### src/rtl/mem_port_arbiter.sv
// mem_port_arbiter: shares one single-port RAM between fetch and data ports, data first with a fetch anti-starvation streak limit
module mem_port_arbiter #(
    parameter int ADDR_W      = 16,
    parameter int DATA_W      = 16,
    parameter int RD_LAT      = 2,
    parameter int MAX_DSTREAK = 4
) (
    input  logic              clk,
    input  logic              rst_n,
    input  logic              hold,
    input  logic              if_req,
    input  logic [ADDR_W-1:0] if_addr,
    output logic              if_gnt,
    output logic [DATA_W-1:0] if_rdata,
    output logic              if_valid,
    input  logic              dm_req,
    input  logic              dm_we,
    input  logic [ADDR_W-1:0] dm_addr,
    input  logic [DATA_W-1:0] dm_wdata,
    output logic              dm_gnt,
    output logic [DATA_W-1:0] dm_rdata,
    output logic              dm_valid,
    output logic [ADDR_W-1:0] ram_addr,
    output logic [DATA_W-1:0] ram_wdata,
    output logic              ram_wren,
    input  logic [DATA_W-1:0] ram_q
);
    localparam int SW = $clog2(MAX_DSTREAK + 1);
    localparam int WW = $clog2(RD_LAT + 1);
    localparam logic [SW-1:0] S_MAX  = SW'(MAX_DSTREAK);
    localparam logic [WW-1:0] W_LOAD = WW'(RD_LAT - 2);
    typedef enum logic [1:0] {IDLE, ACC, WAIT, DONE} state_t;
    state_t        state;
    logic          sel_d, is_wr, go, pick_d, cap, fin;
    logic [WW-1:0] wcnt;
    logic [SW-1:0] streak;
    always_comb begin
        go     = state == IDLE && !hold && (if_req || dm_req);
        pick_d = dm_req && !(if_req && streak == S_MAX);
        cap    = state == ACC ? !is_wr && RD_LAT == 1 : state == WAIT && wcnt == '0;
        fin    = cap || (state == ACC && is_wr);
    end
    always_ff @(posedge clk) begin
        if (!rst_n) begin
            state     <= IDLE;
            sel_d     <= 1'b0;
            is_wr     <= 1'b0;
            wcnt      <= '0;
            streak    <= '0;
            if_gnt    <= 1'b0;
            dm_gnt    <= 1'b0;
            if_valid  <= 1'b0;
            dm_valid  <= 1'b0;
            if_rdata  <= '0;
            dm_rdata  <= '0;
            ram_addr  <= '0;
            ram_wdata <= '0;
            ram_wren  <= 1'b0;
        end else begin
            if_gnt   <= go && !pick_d;
            dm_gnt   <= go && pick_d;
            ram_wren <= go && pick_d && dm_we;
            if_valid <= cap && !sel_d;
            dm_valid <= fin && sel_d;
            state    <= state == IDLE ? (go ? ACC : IDLE) : state == DONE ? IDLE : fin ? DONE : WAIT;
            wcnt     <= state == ACC ? W_LOAD : wcnt - 1'b1;
            if (state == IDLE && !hold)
                streak <= if_req && pick_d ? streak + 1'b1 : '0;
            if (go) begin
                sel_d    <= pick_d;
                is_wr    <= pick_d && dm_we;
                ram_addr <= pick_d ? dm_addr : if_addr;
                if (pick_d)
                    ram_wdata <= dm_wdata;
            end
            if (cap && sel_d)
                dm_rdata <= ram_q;
            if (cap && !sel_d)
                if_rdata <= ram_q;
        end
    end
endmodule

### config.mk
export PLATFORM = asap7
export DESIGN_NAME = mem_port_arbiter
export DESIGN_NICKNAME = d
export VERILOG_FILES = /design/src/rtl/mem_port_arbiter.sv
export SDC_FILE = /design/constraint.sdc
export NUM_CORES = 1
export LEC_CHECK = 0
export CAP_MARGIN = 20
export CORE_ASPECT_RATIO = 1.25
export CORE_UTILIZATION = 40
export CORNER = TC
export CTS_BUF_LIST = BUFx8_ASAP7_75t_R BUFx16f_ASAP7_75t_R
export DETAILED_ROUTE_END_ITERATION = 10
export DONT_BUFFER_PORTS = 1
export HOLD_SLACK_MARGIN = 8.0
export PLACE_DENSITY = 0.56
export SYNTH_ARGS = -nofsm -noshare
export SYNTH_HDL_FRONTEND = slang
export SYNTH_SLANG_ARGS = --single-unit
export TNS_END_PERCENT = 1
### constraint.sdc
# times in ps, capacitances in fF
create_clock -name clk -period 257 [get_ports clk]
set_clock_uncertainty 20 [all_clocks]
set_input_delay 51.4 -clock clk [delete_from_list [all_inputs] [get_ports clk]]
set_output_delay 51.4 -clock clk [all_outputs]
set_load 2 [all_outputs]
==> metrics.txt, run 1 <==
status=finished clean; Sequential Area=about 23 um^2; vias in the first global route=between 3000 and 4000; VDD IR max=3.744 mV; Routed Wire Length=between 1 and 1.5 mm; DIE AREA=around 160 um^2; # rows=between 40 and 50; Crit path largest cell delay=~68 ps; P&R area growth vs syn=25.95%; pwr dens=roughly 14000 mW/mm^2; Critical Path, Cell by Cell=INVx2 -> OR4x1 -> BUFx6f -> NAND2x1 -> OA211x2; diode count=0; CTS Sinks=between 70 and 80; Avg Cell Area, Syn=between 0.1 and 0.15 um^2; filler instances=about 560; Crit-path slowest cell=DFFHQNx1; final net count=~530; register area share after synthesis=48.66%; utilization after layout=51.56%; Setup crit end kind=flop; Final Cycle Share=a little over nine tenths; crit path DAT=between 200 and 300 ps; CTS root buffer=BUFx8; Slew @ Worst Pin=about 110 ps; IO Pins=~140; Worst EP required=277 ps; gr usage total=7.534%; GPL Wtd Cong=0.5331; Initial Util=about 41%; Placed Cells=~430; Vias per Instance=around 6.4; global-route wire length before repair=1.573 mm; leak pwr=between 0.05 and 0.06 uW; Port Buffers=0; CP max FO=32; Final setup violation count=0; Crit Path Class=flop to flop; clk buf depth=2; Multi-input gate area=18.47 um^2; DIE WIDTH=11.67 um; TNS Setup=0 ps; mapped cell area=between 40 and 50 um^2; Die Y=around 14 um; total gr overflow=0; post-synth cell types=32; startpoint types=flop; final slew viol count=0; post-DR wirelength/cell=~1.8 um; Max Cap Viol=0; worst skew pair latency=approximately 53 ps; Core Footprint=114.2 um^2; share of cells above drive strength 1=48.05%; Setup crit start=state[0]$_SDFF_PN0_; Mapped Cells=approximately 350; Worst slew margin=between 60% and 70%; RSZ-0062 raised after global routing=no; Min-Delay Startpoint=dm_wdata[0]; Post-CTS Setup Repair Bufs=0; DRT iter0 DRCs=between 100 and 150; Final HPWL DP=~650 um; drt pass-1 iters=4; Syn Nets=~420; Clock Pin Slew Worst Setup and Hold Paths=approximately 16 ps; CTS H-tree depth=3; # DRC=0; Final ANT Viol Nets=0; RR Startpoint=state[0]$_SDFF_PN0_; synthesis-stage register bit count=around 80; Via Count=3506; Syn. warnings=1; FMAX=~4000 MHz; Non-Filler Instances=550; CTS tree=done; largest net degree at the start of global routing=34; TritonCTS buffer count=9; Final min period=about 250 ps; worst hold path class=primary input to flop; Final Hold Viols=0
[worst paths after layout]
kind	endpoint	slack (ps)	cells after the start
hold / removal	ram_wdata[0]$_SDFFE_PN0P_	10	2
setup / recovery	dm_rdata[14]$_SDFFE_PN0P_	7	5
hold reg to reg	is_wr$_SDFFE_PN0P_	48	2
setup reg to reg	dm_rdata[14]$_SDFFE_PN0P_	7	5
[flip-flops by register name (all words and copies together) (netlist names)]
name and count:
dm_rdata 16, if_rdata 16, ram_addr 16, ram_wdata 16
streak 3, state 2, wcnt 2, dm_gnt 1
dm_valid 1, if_gnt 1, if_valid 1, is_wr 1
ram_wren 1, sel_d 1
[critical path: cells and delay by family (launching register included)]
family | cells | cell delay, ps
DFF | 1 | 68
and+or+nand+nor | 2 | 58
buffers and inverters | 2 | 49
AOI/OAI and AO/OA | 1 | 28
[kinds of logic (layout without fill, tap and decap cells)]
group / after synthesis / after routing / synth area share [%]
flip-flops: 78 / 78 / 48.66
AND/OR/NAND/NOR: 73 / 73 / 14.57
XOR/XNOR: 1 / 1 / 0.3431
AO/OA/AOI/OAI: 93 / 93 / 24.61
buffers and inverters: 102 / 217 / 11.82
[synth_stat cells, drive strengths merged]
master	instances	area, um^2
NOR3	1	0.1604
NOR2	4	0.4082
DFFHQN	78	22.74
OR4	2	0.2041
AO221	1	0.1458
AND3	13	1.152
AND2	7	0.6707
BUF	23	2.056
AND5	1	0.1166
AO31	1	0.2333
AND4	5	0.5249
XNOR2	1	0.1604
AO32	2	0.2333
AO21	18	1.575
NAND2	38	3.383
OA31	4	0.8748
OR3	2	0.1895
OA21	3	0.3062
OA211	50	5.832
INV	79	3.470
AO222	11	1.925
AOI21	2	0.2333
AO22	1	0.1458
[stage by stage]
step | hold WS (ps) | cell area, um^2 | power [uW] | setup slack, ps
finish | 10.46 | 58.87 | 823.4 | 7.174
global route | 7.201 | 58.87 | 847.2 | 1.207
CTS | 8.059 | 57.91 | 827.3 | 1.389
detailed placement | 38.81 | 48.92 | 538.9 | -0.3289
global placement | 38.59 | 48.92 | 538.4 | 1.645
floorplan | 38.36 | 46.77 | 529.3 | -1.548
[where the power goes]
part	total (uW)	leakage, uW	internal [uW]	switching (uW)
Combinational	149	0.0325	75.5	73.8
Sequential	411	0.0174	399	11.8
Clock	263	0.00269	138	125
Total	823	0.0526	613	210
[area by class of cell]
class,instances,share of cell area (%)
timing repair buffer,123,16.20
tap,88,4.359
inverter,79,5.894
clock inverter,5,0.5448
multi-input combinational,167,31.38
clock buffer,10,2.972
sequential,78,38.66
[cells in the final DEF (no fill, tap or decap), types with 2 or more instances in the layout]
master and n:
NOR2x1 3, INVx1 79, NAND2x1 37, AND4x1 4
OA31x2 4, INVx2 2, OR4x1 2, OA21x2 3
INVx3 3, AO222x2 11, BUFx6f 6, AO32x1 2
BUFx8 10, AND3x1 12, AND2x2 6, OA211x2 50
DFFHQNx1 77, BUFx2 108, AOI21x1 2, AO21x1 18
BUFx3 9
[per-layer routing]
metal / GRT usage, % / up-vias / routed length [um]
M1: - / 1384 / -
M2: 14.92 / 1772 / 355
M3: 14.69 / 257 / 469
M4: 2.933 / 93 / 98
M5: 4.484 / 0 / 90
M6: 0 / 0 / 0
M7: 0 / - / 0
[what timing repair did]
item | in CTS | in global routing
gates resized for setup | 0 | 1
hold endpoints to repair | 76 | 13
hold buffers | 95 | 13
endpoints found under the setup margin | 0 | 17
No activity file was read; power rests on OpenSTA's default activity.
==> inputs of run 2 (changes only) <==
- CORE_ASPECT_RATIO: 1.25 -> 1.75
- REMOVE_ABC_BUFFERS: default -> 1
==> metrics.txt, run 2 (synthesized netlist as in run 1, its figures left out) <==
post-DR wirelength/cell=around 1.8 um; Crit-path slowest cell=BUFx2; Placement Setup Slack=6.591 ps; FMAX=a little under 4000 MHz; Final Cycle Share=a little over nine tenths; CTS root buffer=BUFx8; Initial Util=41.10%; Die Y=16.30 um; crit path DAT=273 ps; CTS Sinks=between 70 and 80; overall power=~850 uW; Buf/Inv on CP=1; VDD IR max=about 3.9 mV; fin area=approximately 60 um^2; Worst slew margin=about 40%; Final WS setup=4.250 ps; Critical Path, Cell by Cell=BUFx2 -> AND3x2 -> AO221x1; vias in the first global route=3539; DIE AREA=between 150 and 200 um^2; CTS H-tree depth=3; Worst EP required=between 200 and 300 ps; Placed Area=between 40 and 50 um^2; Final ANT Viol Nets=0; Final HPWL DP=just under 700 um; TNS Setup=0 ps; # DRC=0; # rows=52; IO Pins=139; DIE WIDTH=10.17 um; Routed Wire Length=1.057 mm; Crit path largest cell delay=~82 ps; total gr overflow=0; GPL Wtd Cong=between 0.5 and 0.6; share of cells above drive strength 1=48.93%; gr usage total=under 10%; DRT iter0 DRCs=40; Max Cap Viol=0; commonest non-fill, non-tap cells in the layout=111 x BUFx2, 78 x INVx1, 78 x DFFHQNx1; Slew @ Worst Pin=about 190 ps; CP max FO=between 60 and 70; Via Count=between 3000 and 4000; Final Hold Viols=0; Core Footprint=approximately 110 um^2; RSZ-0062 raised after global routing=yes; pwr dens=approximately 14000 mW/mm^2; Top Family by Delay on Critical Path=buffers and inverters; drt pass-1 iters=4; Vias per Instance=just over 6; Setup crit end kind=flop; final slew viol count=0; P&R area growth vs syn=28.39%; Port Buffers=0; Crit Path Class=primary input to flop; Final min period=252.7 ps; Final setup violation count=0; final net count=about 530; Clock Pin Slew Worst Setup and Hold Paths=around 17 ps; commonest non-fill, non-tap cell in the layout=BUFx2; worst hold path class=primary input to flop; global-route wire length before repair=approximately 1.6 mm; diode count=0; worst skew pair latency=roughly 53 ps; CTS tree=done; startpoint types=primary input; TritonCTS buffer count=9; leak pwr=around 0.054 uW; status=finished clean; clk buf depth=2; largest net degree at the start of global routing=63
==> run 2: timing repair <==
| action | in CTS | in global routing |
|---|---|---|
| hold buffers | 101 | 11 |
| setup buffers | 0 | 1 |
| setup endpoints to repair | 0 | 6 |
| endpoints found under the hold margin | 76 | 12 |
| resized for setup | 0 | 2 |
==> run 2: area by class of cell <==
| cell class | count | area, um^2 |
|---|---|---|
| inverters | 79 | 3.470 |
| flip-flops and latches | 78 | 22.74 |
| clock buffers | 10 | 1.895 |
| repair buffers | 129 | 9.958 |
| fillers | 570 | 53.71 |
| well taps | 104 | 3.033 |
| multi-input cells | 167 | 18.53 |
| clock inverters | 5 | 0.3791 |
==> run 2: worst reg2reg max path: stages, from the launching register on <==
cell	delay (ps)
DFFHQNx1	57
BUFx3	27
AND2x2	22
AO31x2	22
BUFx3	20
AND3x1	27
OA31x2	29
BUFx2	19
==> run 2: final timing paths <==
path / end / slack [ps] / start / cells past startpoint
min reg2reg: is_wr$_SDFFE_PN0P_ / 48 / is_wr$_SDFFE_PN0P_ / 2
min: ram_wdata[2]$_SDFFE_PN0P_ / 10 / dm_wdata[2] / 2
max reg2reg: ram_addr[9]$_SDFFE_PN0P_ / 5 / streak[0]$_SDFFE_PN0P_ / 7
max: ram_addr[8]$_SDFFE_PN0P_ / 4 / rst_n / 3
==> run 2: report_power, final <==
part,total [uW],internal [uW],switching (uW)
clock,288,153,134
combinational,154,78.1,76.2
sequential,410,399,11.2
==> run 2: through the flow <==
step | cells | hold WS (ps) | util (%)
after detailed placement | 444 | 39.01 | 43.45
after CTS | 560 | 5.114 | 51.92
after global placement | 444 | 38.75 | 43.45
after global routing | 572 | 8.150 | 52.77
final | 572 | 9.774 | 52.77
after floorplan | 324 | 33.25 | -
==> run 2: per-layer routing <==
layer	global-route usage, %	vias up	wire length, um
M7	0	-	0
M3	16.17	220	516
M2	13.76	1779	339
M1	-	1396	-
M6	0	0	0
M5	4.788	0	107
M4	3.465	99	93
